File: src/rtl/registry_pkg.sv
// Shared definitions for the registry write path and its readback serialiser.
// Both sides use pack_word so the {address, value} word layout cannot drift apart.
package registry_pkg;

    localparam int C_UART_DATA_WIDTH_DEF = 8;
    localparam int C_REG_WIDTH_DEF       = 5;

    function automatic int reg_count_width(input int uart_w, input int reg_w);
        return uart_w - reg_w;
    endfunction

    function automatic int reg_count(input int uart_w, input int reg_w);
        return 1 << reg_count_width(uart_w, reg_w);
    endfunction

    function automatic int reg_port_width(input int uart_w, input int reg_w);
        return reg_count(uart_w, reg_w) * reg_w;
    endfunction

    typedef enum logic [1:0] {
        IDLE,
        LOAD,
        SEND,
        RELEASE
    } state_t;

    // Callers pass zero-extended fields and truncate the result to the UART width.
    function automatic logic [31:0] pack_word(input logic [31:0] addr,
                                              input logic [31:0] value,
                                              input int          reg_w);
        return (addr << reg_w) | value;
    endfunction

endpackage

File: src/rtl/registry_dump.sv
// Serialises a snapshot of the register bank as {address, value} words over a four-phase
// valid/ack handshake. Define REGISTRY_DUMP_ONCHANGE_EN to add automatic dumps of changed registers.
module registry_dump
    import registry_pkg::*;
#(
    parameter  int C_UART_DATA_WIDTH = C_UART_DATA_WIDTH_DEF,
    parameter  int C_REG_WIDTH       = C_REG_WIDTH_DEF,
    localparam int C_REG_COUNT_WIDTH = reg_count_width(C_UART_DATA_WIDTH, C_REG_WIDTH),
    localparam int C_REG_COUNT       = reg_count(C_UART_DATA_WIDTH, C_REG_WIDTH),
    localparam int C_REG_PORT_WIDTH  = reg_port_width(C_UART_DATA_WIDTH, C_REG_WIDTH)
) (
    input  logic                         clk,
    input  logic                         rstb,
    input  logic [C_REG_PORT_WIDTH-1:0]  register,
    input  logic                         dump,
    output logic [C_UART_DATA_WIDTH-1:0] data,
    output logic                         valid,
    input  logic                         ack,
    output logic                         busy,
    output logic                         done
);

    localparam logic [C_REG_COUNT_WIDTH-1:0] LAST_ADDR = C_REG_COUNT_WIDTH'(C_REG_COUNT - 1);

    state_t                         state_q;
    logic [C_REG_COUNT_WIDTH-1:0]   addr_q;
    logic [C_REG_WIDTH-1:0]         snap_q [C_REG_COUNT];
    logic [C_UART_DATA_WIDTH-1:0]   data_q;
    logic                           valid_q;
    logic                           busy_q;
    logic                           done_q;
    logic                           pend_q;
    logic                           start_auto;
    logic                           skip;

`ifdef REGISTRY_DUMP_ONCHANGE_EN
    logic [C_REG_WIDTH-1:0]         last_q [C_REG_COUNT];
    logic                           auto_q;

    always_comb begin
        start_auto = 1'b0;
        for (int i = 0; i < C_REG_COUNT; i++) begin
            if (register[i*C_REG_WIDTH +: C_REG_WIDTH] != last_q[i]) begin
                start_auto = 1'b1;
            end
        end
    end

    // Automatic dumps only send registers that differ from what the host last saw.
    assign skip = auto_q && (snap_q[addr_q] == last_q[addr_q]);
`else
    assign start_auto = 1'b0;
    assign skip       = 1'b0;
`endif

    always_ff @(posedge clk) begin
        if (!rstb) begin
            state_q <= IDLE;
            addr_q  <= '0;
            data_q  <= '0;
            valid_q <= 1'b0;
            busy_q  <= 1'b0;
            done_q  <= 1'b0;
            pend_q  <= 1'b0;
`ifdef REGISTRY_DUMP_ONCHANGE_EN
            auto_q  <= 1'b0;
            for (int i = 0; i < C_REG_COUNT; i++) begin
                last_q[i] <= '0;
            end
`endif
        end else begin
            done_q <= 1'b0;
            if (busy_q && dump) begin
                pend_q <= 1'b1;
            end
            case (state_q)
                IDLE: begin
                    if (dump || pend_q || start_auto) begin
                        for (int i = 0; i < C_REG_COUNT; i++) begin
                            snap_q[i] <= register[i*C_REG_WIDTH +: C_REG_WIDTH];
                        end
                        addr_q  <= '0;
                        busy_q  <= 1'b1;
                        pend_q  <= 1'b0;
                        state_q <= LOAD;
`ifdef REGISTRY_DUMP_ONCHANGE_EN
                        auto_q  <= !(dump || pend_q);
`endif
                    end
                end
                LOAD: begin
                    if (skip) begin
                        if (addr_q == LAST_ADDR) begin
                            done_q  <= 1'b1;
                            busy_q  <= 1'b0;
                            state_q <= IDLE;
                        end else begin
                            addr_q <= addr_q + 1'b1;
                        end
                    end else begin
                        data_q  <= C_UART_DATA_WIDTH'(pack_word(32'(addr_q), 32'(snap_q[addr_q]),
                                                               C_REG_WIDTH));
                        state_q <= SEND;
                    end
                end
                SEND: begin
                    // valid rises one edge after data so the word is stable a cycle early.
                    if (!valid_q) begin
                        valid_q <= 1'b1;
                    end else if (ack) begin
                        valid_q <= 1'b0;
                        state_q <= RELEASE;
`ifdef REGISTRY_DUMP_ONCHANGE_EN
                        last_q[addr_q] <= snap_q[addr_q];
`endif
                    end
                end
                RELEASE: begin
                    if (!ack) begin
                        if (addr_q == LAST_ADDR) begin
                            done_q  <= 1'b1;
                            busy_q  <= 1'b0;
                            state_q <= IDLE;
                        end else begin
                            addr_q  <= addr_q + 1'b1;
                            state_q <= LOAD;
                        end
                    end
                end
                default: state_q <= IDLE;
            endcase
        end
    end

    assign data  = data_q;
    assign valid = valid_q;
    assign busy  = busy_q;
    assign done  = done_q;

endmodule

File: config.mk
export PLATFORM = asap7
export DESIGN_NAME = registry_dump
export DESIGN_NICKNAME = d
export VERILOG_FILES = /design/src/rtl/registry_pkg.sv /design/src/rtl/registry_dump.sv
export SDC_FILE = /design/constraint.sdc
export NUM_CORES = 1
export LEC_CHECK = 0
export ABC_AREA = 1
export BUFFER_PORTS_ARGS = -buffer_cell BUFx2_ASAP7_75t_R
export CAP_MARGIN = 15
export CORE_UTILIZATION = 55
export CORNER = WC
export DETAILED_ROUTE_END_ITERATION = 8
export PLACE_DENSITY = 0.8
export SLEW_MARGIN = 0
export SYNTH_ARGS = -nofsm -noshare
export SYNTH_HDL_FRONTEND = slang
export SYNTH_SLANG_ARGS = --single-unit
File: constraint.sdc
# times in ps, capacitances in fF
create_clock -name clk -period 480 [get_ports clk]
set_clock_uncertainty 10 [all_clocks]
set_input_delay 48 -clock clk [delete_from_list [all_inputs] [get_ports clk]]
set_output_delay 48 -clock clk [all_outputs]
set_load 5 [all_outputs]
# Yosys cells after proc, flatten, opt, wreduce, memory -nomap -nowiden
# Memories as Yosys holds them, arrays and structs flattened. A register that Yosys moved wholly into a read port is not among the register bits.
# Cells that the tools add are included.
[totals]
ram_bits = 40
out_inout_bits = 11
romBits = 0
register_bits = 17
mem_count = 1
latchBits = 0
input_bits = 44
[op_classes]
addsub = 1
shift = 0
div = 0
n_eq_ne = 10
mul = 0
bitwise = 3
n_reduce_logical = 8
n_mux = 26
order_cmp = 0
[mem_list]
columns = ["name", "depth", "width", "rd", "rd_clocked_by_memory_dff", "write_ports", "line_no", "source"]
rows = [
  ["snap_q", 8, 5, 1, 1, 8, "registry_dump.sv:27", "logic [C_REG_WIDTH-1:0] snap_q [C_REG_COUNT];"],
]
[ops]
columns = ["cell", "n"]
rows = [
  ["$mux W3", 5],
  ["$mux W1", 14],
  ["$ne A2 B2 Y1 const B", 6],
  ["$reduce_and A4 Y1", 3],
  ["$mux W2", 4],
  ["$or A8 B5 Y8", 1],
  ["$pmux W2 S4", 1],
  ["$pmux W3 S2", 1],
  ["$eq A2 B2 Y1 const B", 2],
  ["$add A3 B1 Y3 const B", 1],
  ["$eq A3 B3 Y1 const B", 1],
  ["$reduce_or A3 Y1", 1],
  ["$eq A2 B1 Y1 const B", 1],
  ["$logic_not A2 Y1", 1],
  ["$not A1 Y1", 2],
  ["$pmux W1 S2", 1],
  ["$reduce_bool A2 Y1", 1],
  ["$logic_and A1 B1 Y1", 1],
  ["$logic_or A1 B1 Y1", 1],
]

# Longest topological paths before layout
# Gate-level depths: netlist of the first run.
[logic_depth]
word_depth = 6
depth_mapped = 7

# Worst setup path after synthesis of the first run
# OpenSTA, ideal clock, no wires.
[synth_path]
kind = "flip-flop to flip-flop"
from = "reg state_q[0]"
to = "mem snap_q[4][0] in the netlist's numbering"
path_buffers = 1
arrival_ps = 318.3
setup_time_ps = 28.1
synth_period_minus_slack_ps = 356.4
slack_ps = 123.6
path_stages_with_launch = 7
cell_sequence = "DFFHQNx1 AND2x4 NAND2x2 NOR2x2 BUFx6f NOR2x1 AO21x2"
[synth_lines]
columns = ["element", "line_no", "source"]
rows = [
  ["from (decl)", "registry_dump.sv:25", "state_t state_q;"],
  ["from (signal assigned)", "registry_dump.sv:58", "state_q <= IDLE;"],
  ["from (signal assigned)", "registry_dump.sv:85", "state_q <= LOAD;"],
  ["from (signal assigned)", "registry_dump.sv:96", "state_q <= IDLE;"],
  ["to (decl)", "registry_dump.sv:27", ""],
]

==> results.yml, run 1 <==
critical_path:
  setup.worst_path.class: "reg2reg"
  cp_data_required_time_ps: 540
  cp_slowest_cell: "DFFHQNx1"
  cp.arrival_ps: 465
  r2r_slack_ps: 75
  worstRegToRegCells: 6
  regToRegEndpoint: "snap_q[3][2]"
  reg2reg_from: "state_q[1]"
  endpoint_kind: "register"
  start_kind: "register"
  cpPeakStageDelay_ps: 109
  cp_max_fo: 13
  crit_chain: "AND2x4, NAND2x2, NOR2x2, BUFx3, NOR2x1, AO21x1"
clock_network:
  htree_levels: 3
  cts.path.max_buffers: 2
  numCtsBuffers: 9
  cts.reportedPaths.clkPinSlew_ps: 47
  cts_root_buf: "BUFx2"
  clock_latency_ps: 93
  cts.sinks: 60
  cts_tree: "built"
  post_cts_resized: 0
detailed_routing:
  drt-m2-wl_um: 271
  wl_per_cell_um: 1.43
  drc: 0
  wl_um: 746
  drtAntennaViolNets: 0
  wl_m4_um: 55
  first_pass_iters: 2
  vias: 2944
  viasPerCell: 5.64
  drt-initial-drc-count: 54
  wl_m3_um: 377
sta:
  period_minus_slack_ps: 405
  timing_hold_violations_final: 0
  max_freq_ghz: 2.47
  post-route-period-util_pct: 84.5
  setup_viol: 0
  grt_setup_unrepaired: "no"
  worstMarginPinSlew_ps: 191
  timing.final.max_slew_violations: 0
  finalSetupTns_ps: 0
  relSlewSlack_pct: 40.2
outcome:
  status: "finished, final reports clean"
finish:
  antenna_cells: 0
  instances_no_fill: 522
  final_nets: 501
  syn_to_final_growth_pct: 30.7
  final_layout_size_suffix_gt1_share_pct: 41.3
  fillers: 375
  final_cell_area_um2: 53.9
  fin_util_pct: 74.9
global_route:
  grt_pass1_wl_mm: 1.25
  grt_pass1_vias: 2994
  track_usage_pct: 8.73
  grt_max_degree: 27
  grt-ovfl-total: 0
hold_path:
  min-delay-path-class: "in2reg"
  holdPathStages: 4
  min_from: "rstb"
  min_to: "addr_q[2]"
place:
  dp_hpwl_um: 506
  place_area_um2: 46.3
  io_buffer_count: 54
  dp.cells: 425
  gp_congestion: 0.550
power:
  power_density_nw_per_um2: 8600
  power.total_mw: 0.463
  p_leak_nw: 614
  ir_drop_uv: 2120
synthesis:
  yosysWarnings: 1
  ys_dominant_reg_cell: "DFFHQNx1"
  synth_nets: 359
  yosysMostFrequentCell: "DFFHQNx1"
  ys_top_cells_by_count: "DFFHQNx1, NOR2x1, AOI21x1"
  async_flop_share_pct: 0
  synth_cells: 315
  synth_area_leaders: "DFFHQNx1, AOI21x1, NOR2x1"
  synth_area_leader_cell: "DFFHQNx1"
  synth_top_area_share_pct: 42.5
  synth_seq_area_share_pct: 42.5
  synth.avg_cell_area_um2: 0.131
  syn-cell-area_um2: 41.2
  yosys_register_bits: 60
  synthDistinctLibCells: 23
die:
  die_h_um: 10.7
  initial_core_util_pct: 57.3
  fp-row-count: 31
  core_area_um2: 71.9
  io_pins: 55
  die_area_um2: 114
  die_w_um: 10.7
run:
  max_cap_viol_count: 0
[cell usage in the layout, fill, tap and decap left out]
master / count
AND2x2: 1
AND2x4: 1
AND4x1: 1
AO21x1: 31
AO21x2: 15
AOI21x1: 41
AOI22x1: 2
BUFx10: 3
BUFx2: 153
BUFx3: 1
BUFx4f: 1
BUFx5: 1
BUFx6f: 2
DFFHQNx1: 59
DFFHQNx2: 1
INVx1: 36
NAND2x1: 33
NAND2x2: 1
NAND3x1: 4
NOR2x1: 46
NOR2x2: 2
NOR3x1: 1
OA211x2: 1
OA21x2: 6
OAI21x1: 15
OAI22x1: 1
XNOR2x2: 1
[through the flow]
stage | hold slack, ps | setup WS, ps
2_1_floorplan | 43.3 | 124
3_3_place_gp | 76.2 | 95.8
3_5_place_dp | 76.6 | 87.0
4_1_cts | 0.261 | 79.7
5_1_grt | 12.4 | 57.2
6_report | 19.4 | 74.6
[what timing repair did]
action | in CTS | in global routing
hold buffers | 69 | 14
setup buffers | 0 | 0
endpoints found under the hold margin | 45 | 14
[logic make-up after synthesis]
family                 count (synthesis)  synth area share, %
XOR/XNOR                               1                0.389
buffers and inverters                 52                 7.57
flip-flops                            60                 42.5
AND/OR/NAND/NOR                       90                 20.6
AO/OA/AOI/OAI                        112                 29.0
[final cells by class]
cell class / count / area, µm² / area share (%)
sequential: 60 / 17.5 / 32.5
multi-input combinational: 203 / 20.6 / 38.2
tap: 62 / 1.81 / 3.36
clock buffer: 14 / 1.46 / 2.71
timing repair buffer: 147 / 10.9 / 20.3
inverter: 36 / 1.57 / 2.92
[power by group]
| part | internal, mW | switching [mW] | total (mW) |
|---|---|---|---|
| Clock | 0.0395 | 0.0383 | 0.0779 |
| Sequential | 0.183 | 0.0318 | 0.214 |
| Combinational | 0.0837 | 0.0868 | 0.171 |
| Total | 0.306 | 0.157 | 0.463 |
[sequential cells by signal (all words and copies together), names as in the netlist, named ones only]
signal and count:
data 8, busy 1, state_q 2, pend_q 1
snap_q 40, addr_q 3, done 1, valid 1
[worst max-delay path: cells and delay by family (launching register included)]
family	cells	cell delay, ps
AO/OA/AOI/OAI	1	29
buffers and inverters	1	64
flip-flops	1	109
AND/OR/NAND/NOR	4	166
[per-layer routing]
| metal | vias up | part of all wire [%] | track usage [%] |
|---|---|---|---|
| M5 | 0 | 5.4 | 4.54 |
| M3 | 113 | 51 | 18.0 |
| M7 | - | 0 | 0 |
| M2 | 1484 | 36 | 17.1 |
| M4 | 46 | 7.4 | 3.03 |
| M6 | 0 | 0 | 0 |
| M1 | 1301 | - | - |
[worst max path at each step]
| stage | slack, ps | startpoint | endpoint |
|---|---|---|---|
| global route | 57 | state_q[1] | snap_q[3][2] |
| detailed placement | 87 | state_q[1] | snap_q[4][2] |
| CTS | 80 | state_q[1] | snap_q[4][2] |
| finish | 75 | state_q[1] | snap_q[3][2] |
| floorplan | 124 | state_q[0] | snap_q[4][0] |
| global placement | 96 | state_q[1] | snap_q[1][4] |
Note: power is estimated with default switching activity, not from simulation.
==> run 2, diff against run 1 <==
==> constraint.sdc (replaced) <==
# times in ps, capacitances in fF
create_clock -name clk -period 430 [get_ports clk]
set_clock_uncertainty 10 [all_clocks]
set_input_delay 43 -clock clk [delete_from_list [all_inputs] [get_ports clk]]
set_output_delay 43 -clock clk [all_outputs]
set_load 5 [all_outputs]
==> results.yml, run 2 (synthesis gave the netlist of run 1 again) <==
sta:
  period_minus_slack_ps: 398
  setup_viol: 0
  timing_hold_violations_final: 0
  finalSetupTns_ps: 0
  post-route-period-util_pct: 92.5
  timing.final.max_slew_violations: 0
  worst_slack_ps: 32.2
  max_freq_ghz: 2.51
  worstMarginPinSlew_ps: 196
  grt_setup_unrepaired: "no"
  relSlewSlack_pct: 38.6
clock_network:
  numCtsBuffers: 9
  cts.path.max_buffers: 2
  cts.reportedPaths.clkPinSlew_ps: 50
  cts_tree: "built"
  cts.sinks: 60
  post-cts-setup-buffers: 0
  clock_latency_ps: 93
  cts_root_buf: "BUFx2"
  htree_levels: 3
finish:
  final_cell_area_um2: 54.1
  final_layout_size_suffix_gt1_share_pct: 41.3
  fin_util_pct: 75.3
  instances_no_fill: 522
  layout_common_cells: "BUFx2, DFFHQNx1, NOR2x1"
  final_nets: 499
  final_common_cell: "BUFx2"
  syn_to_final_growth_pct: 31.4
  largest_reg_flops: 40
  largest_register: "snap_q"
  antenna_cells: 0
critical_path:
  start_kind: "register"
  crit_start: "state_q[1]"
  setup.worst_path.class: "reg2reg"
  endpoint_kind: "register"
  cp_max_fo: 34
  cp.arrival_ps: 457
  worstRegToRegCells: 6
  reg2reg_from: "state_q[1]"
  cp_data_required_time_ps: 489
place:
  io_buffer_count: 54
  gp_congestion: 0.549
  place_area_um2: 46.2
  dp_hpwl_um: 498
  dpl_worst_slack_ps: 53.1
  dp.cells: 423
power:
  p_leak_nw: 618
  power_density_nw_per_um2: 9880
  ir_drop_uv: 2830
die:
  die_w_um: 10.7
  die_area_um2: 114
  core_area_um2: 71.9
  fp-row-count: 31
  die_h_um: 10.7
  io_pins: 55
  initial_core_util_pct: 57.3
detailed_routing:
  wl_m3_um: 368
  drtAntennaViolNets: 0
  viasPerCell: 5.75
  drt-initial-drc-count: 85
  wl_um: 739
  vias: 3003
  drc: 0
  first_pass_iters: 3
  wl_m4_um: 61
  drt-m2-wl_um: 284
  wl_per_cell_um: 1.42
global_route:
  track_usage_pct: 8.73
  grt_pass1_vias: 2990
  grt_max_degree: 47
  grt_pass1_wl_mm: 1.27
  grt-ovfl-total: 0
hold_path:
  holdPathStages: 4
  min_from: "ack"
  min-delay-path-class: "in2reg"
outcome:
  status: "finished, final reports clean"
run:
  max_cap_viol_count: 0
==> run 2: per-stage QoR <==
step           power [mW]  hold slack [ps]
3_3_place_gp        0.422             71.2
3_5_place_dp        0.424             71.5
4_1_cts             0.536             12.6
5_1_grt             0.553             7.16
6_report            0.535             13.6
2_1_floorplan       0.400             38.3
==> run 2: layout make-up <==
class | instances | area [µm²]
clock buffers | 15 | 1.81
clock inverters | 1 | 0.0729
fillers | 369 | 17.7
inverters | 36 | 1.57
multi-input cells | 203 | 20.6
flip-flops and latches | 60 | 17.5
well taps | 62 | 1.81
repair buffers | 145 | 10.8
==> run 2: timing repair <==
item,in CTS,in global routing
setup endpoints to repair,0,0
hold buffers,83,0
resized for setup,0,0
endpoints found under the hold margin,46,0
==> run 2: layer usage <==
layer	global-route usage [%]	share of wire (%)	up-vias
M5	2.59	3.4	0
M2	18.5	38	1523
M4	3.39	8.3	37
M7	0	0	-
M3	18.0	50	144
M6	0	0	0
M1	-	-	1299
==> run 2: final timing paths <==
| path | to | slack (ps) |
|---|---|---|
| hold / removal | state_q[0] | 14 |
| setup reg to reg | snap_q[6][3] | 32 |
| setup / recovery | snap_q[6][3] | 32 |
| hold reg to reg | register | 80 |
==> run 2: critical path, cell delays in order, from the launching register on <==
cell      delay [ps]
DFFHQNx1         111
AND2x4            56
NAND2x2           37
NOR2x2            26
BUFx5             65
NOR2x1            27
AO21x2            30
==> run 2: report_power, final <==
part           leakage [nW]  internal (mW)  switching [mW]
sequential              174          0.204          0.0343
combinational           411         0.0926          0.0978
clock                  32.6         0.0588          0.0470
total                   618          0.355           0.179
==> run 3, diff against run 2 <==
--- a/config.mk
+++ b/config.mk
@@ -8,10 +8,11 @@
 export ABC_AREA = 1
 export BUFFER_PORTS_ARGS = -buffer_cell BUFx2_ASAP7_75t_R
 export CAP_MARGIN = 15
-export CORE_UTILIZATION = 55
+export CORE_MARGIN = 1.2
+export CORE_UTILIZATION = 56
 export CORNER = WC
 export DETAILED_ROUTE_END_ITERATION = 8
-export PLACE_DENSITY = 0.8
+export PLACE_DENSITY = 0.81
 export SLEW_MARGIN = 0
 export SYNTH_ARGS = -nofsm -noshare
 export SYNTH_HDL_FRONTEND = slang
==> results.yml, run 3 (synthesis gave the netlist of run 1 again) <==
outcome:
  status: "finished, final reports clean"
power:
  p_sw_share_pct: 33.6
  internal_power_mw: 0.357
  power.share.combinational_pct: 36.0
  seqPwrFrac_pct: 44.3
  power.total_mw: 0.538
  ir_drop_uv: 2680
  power_density_nw_per_um2: 9860
  p_leak_nw: 630
  p_clk_share_pct: 19.7
  switchingPower_mw: 0.181
finish:
  fillers: 349
  instances_no_fill: 526
  final_nets: 503
  antenna_cells: 0
  syn_to_final_growth_pct: 32.4
  largest_reg_flops: 40
  final_layout_size_suffix_gt1_share_pct: 41.8
  final_common_cell: "BUFx2"
  layout_common_cells: "BUFx2, DFFHQNx1, NOR2x1"
  largest_register: "snap_q"
die:
  initial_core_util_pct: 57.7
  io_pins: 55
  core_area_um2: 71.4
  die_w_um: 11.0
  die_area_um2: 120
  fp-row-count: 31
  die_h_um: 11.0
critical_path:
  cp.arrival_ps: 437
  cp_max_fo: 14
  endpoint_kind: "register"
  r2r_slack_ps: 54
  worstRegToRegCells: 6
  cp_data_required_time_ps: 491
  start_kind: "register"
  setup.worst_path.class: "reg2reg"
detailed_routing:
  vias: 3062
  wl_per_cell_um: 1.48
  wl_um: 780
  viasPerCell: 5.82
  drc: 0
  drt-initial-drc-count: 52
  first_pass_iters: 4
  drtAntennaViolNets: 0
hold_path:
  holdPathStages: 4
  min-delay-path-class: "in2reg"
clock_network:
  clock_latency_ps: 94
  htree_levels: 3
  cts_root_buf: "BUFx2"
  cts.sinks: 60
  cts_tree: "built"
  post_cts_resized: 0
  numCtsBuffers: 9
  cts.reportedPaths.clkPinSlew_ps: 51
  cts.path.max_buffers: 2
sta:
  timing_hold_violations_final: 0
  post-route-period-util_pct: 87.4
  setup_viol: 0
  period_minus_slack_ps: 376
  grt_setup_unrepaired: "no"
  finalSetupTns_ps: 0
  worst_slack_ps: 54.1
  relSlewSlack_pct: 38.1
  timing.final.max_slew_violations: 0
  max_freq_ghz: 2.66
  worstMarginPinSlew_ps: 198
place:
  gp_congestion: 0.578
  dp_hpwl_um: 529
  dp.cells: 427
  io_buffer_count: 54
  dpl_worst_slack_ps: 66.4
global_route:
  grt_pass1_wl_mm: 1.28
  grt_pass1_vias: 3022
  track_usage_pct: 8.24
  grt_max_degree: 26
  grt-ovfl-total: 0
run:
  max_cap_viol_count: 0
[run 3: changes by cell type in the layout (fill, tap and decap cells not counted)]
cell / before / now
BUFx2: 152 / 154
BUFx6f: 2 / 4
[run 3: metrics by stage]
step | utilization [%] | hold WS [ps] | cell area [µm²]
floorplan | - | 38.3 | 41.2
global placement | 65.3 | 71.1 | 46.6
detailed placement | 65.3 | 71.6 | 46.6
CTS | 76.4 | 10.5 | 54.6
global route | 76.4 | 7.11 | 54.6
finish | 76.4 | 12.1 | 54.6
[run 3: repair_timing]
item,in CTS,in global routing
setup endpoints to repair,0,0
endpoints found under the hold margin,49,0
setup buffers,0,0
hold buffers,83,0
[run 3: power by group through the flow]
| stage | combinational (mW) | sequential (mW) | clock (mW) |
|---|---|---|---|
| 2_1_floorplan | 0.161 | 0.239 | 0 |
| 3_3_place_gp | 0.181 | 0.244 | 0 |
| 3_5_place_dp | 0.183 | 0.244 | 0 |
| 4_1_cts | 0.193 | 0.238 | 0.107 |
| 5_1_grt | 0.204 | 0.241 | 0.110 |
| 6_report | 0.194 | 0.238 | 0.106 |
[run 3: worst max-delay path, stage by stage, from the launching register on]
cell and delay, ps:
DFFHQNx1 93, AND2x4 49, NAND2x2 37, NOR2x2 47, BUFx5 67, NOR2x1 19, AO21x1 27
[run 3: layer usage]
layer	GRT usage [%]	vias to the layer above	share of wire (%)	routed length (µm)
M3	17.4	130	51	394
M1	-	1307	-	-
M4	2.70	41	6.8	53
M6	0	0	0	0
M7	0	-	0	0
M5	3.85	0	5.0	39
M2	16.1	1584	38	293
[run 3: cell type report]
cell class	count	area (µm²)	area share, %
multi-input cells	203	20.6	37.7
flip-flops and latches	60	17.5	32.1
repair buffers	149	11.2	20.5
clock buffers	15	1.81	3.31
well taps	62	1.81	3.31
inverters	36	1.57	2.89
clock inverters	1	0.0729	0.134
[run 3: path summary, 6_finish.rpt]
check / start / to
setup reg to reg: state_q[1] / snap_q[3][0]
hold / removal: rstb / busy
setup / recovery: state_q[1] / snap_q[3][0]
hold reg to reg: addr_q[2] / register
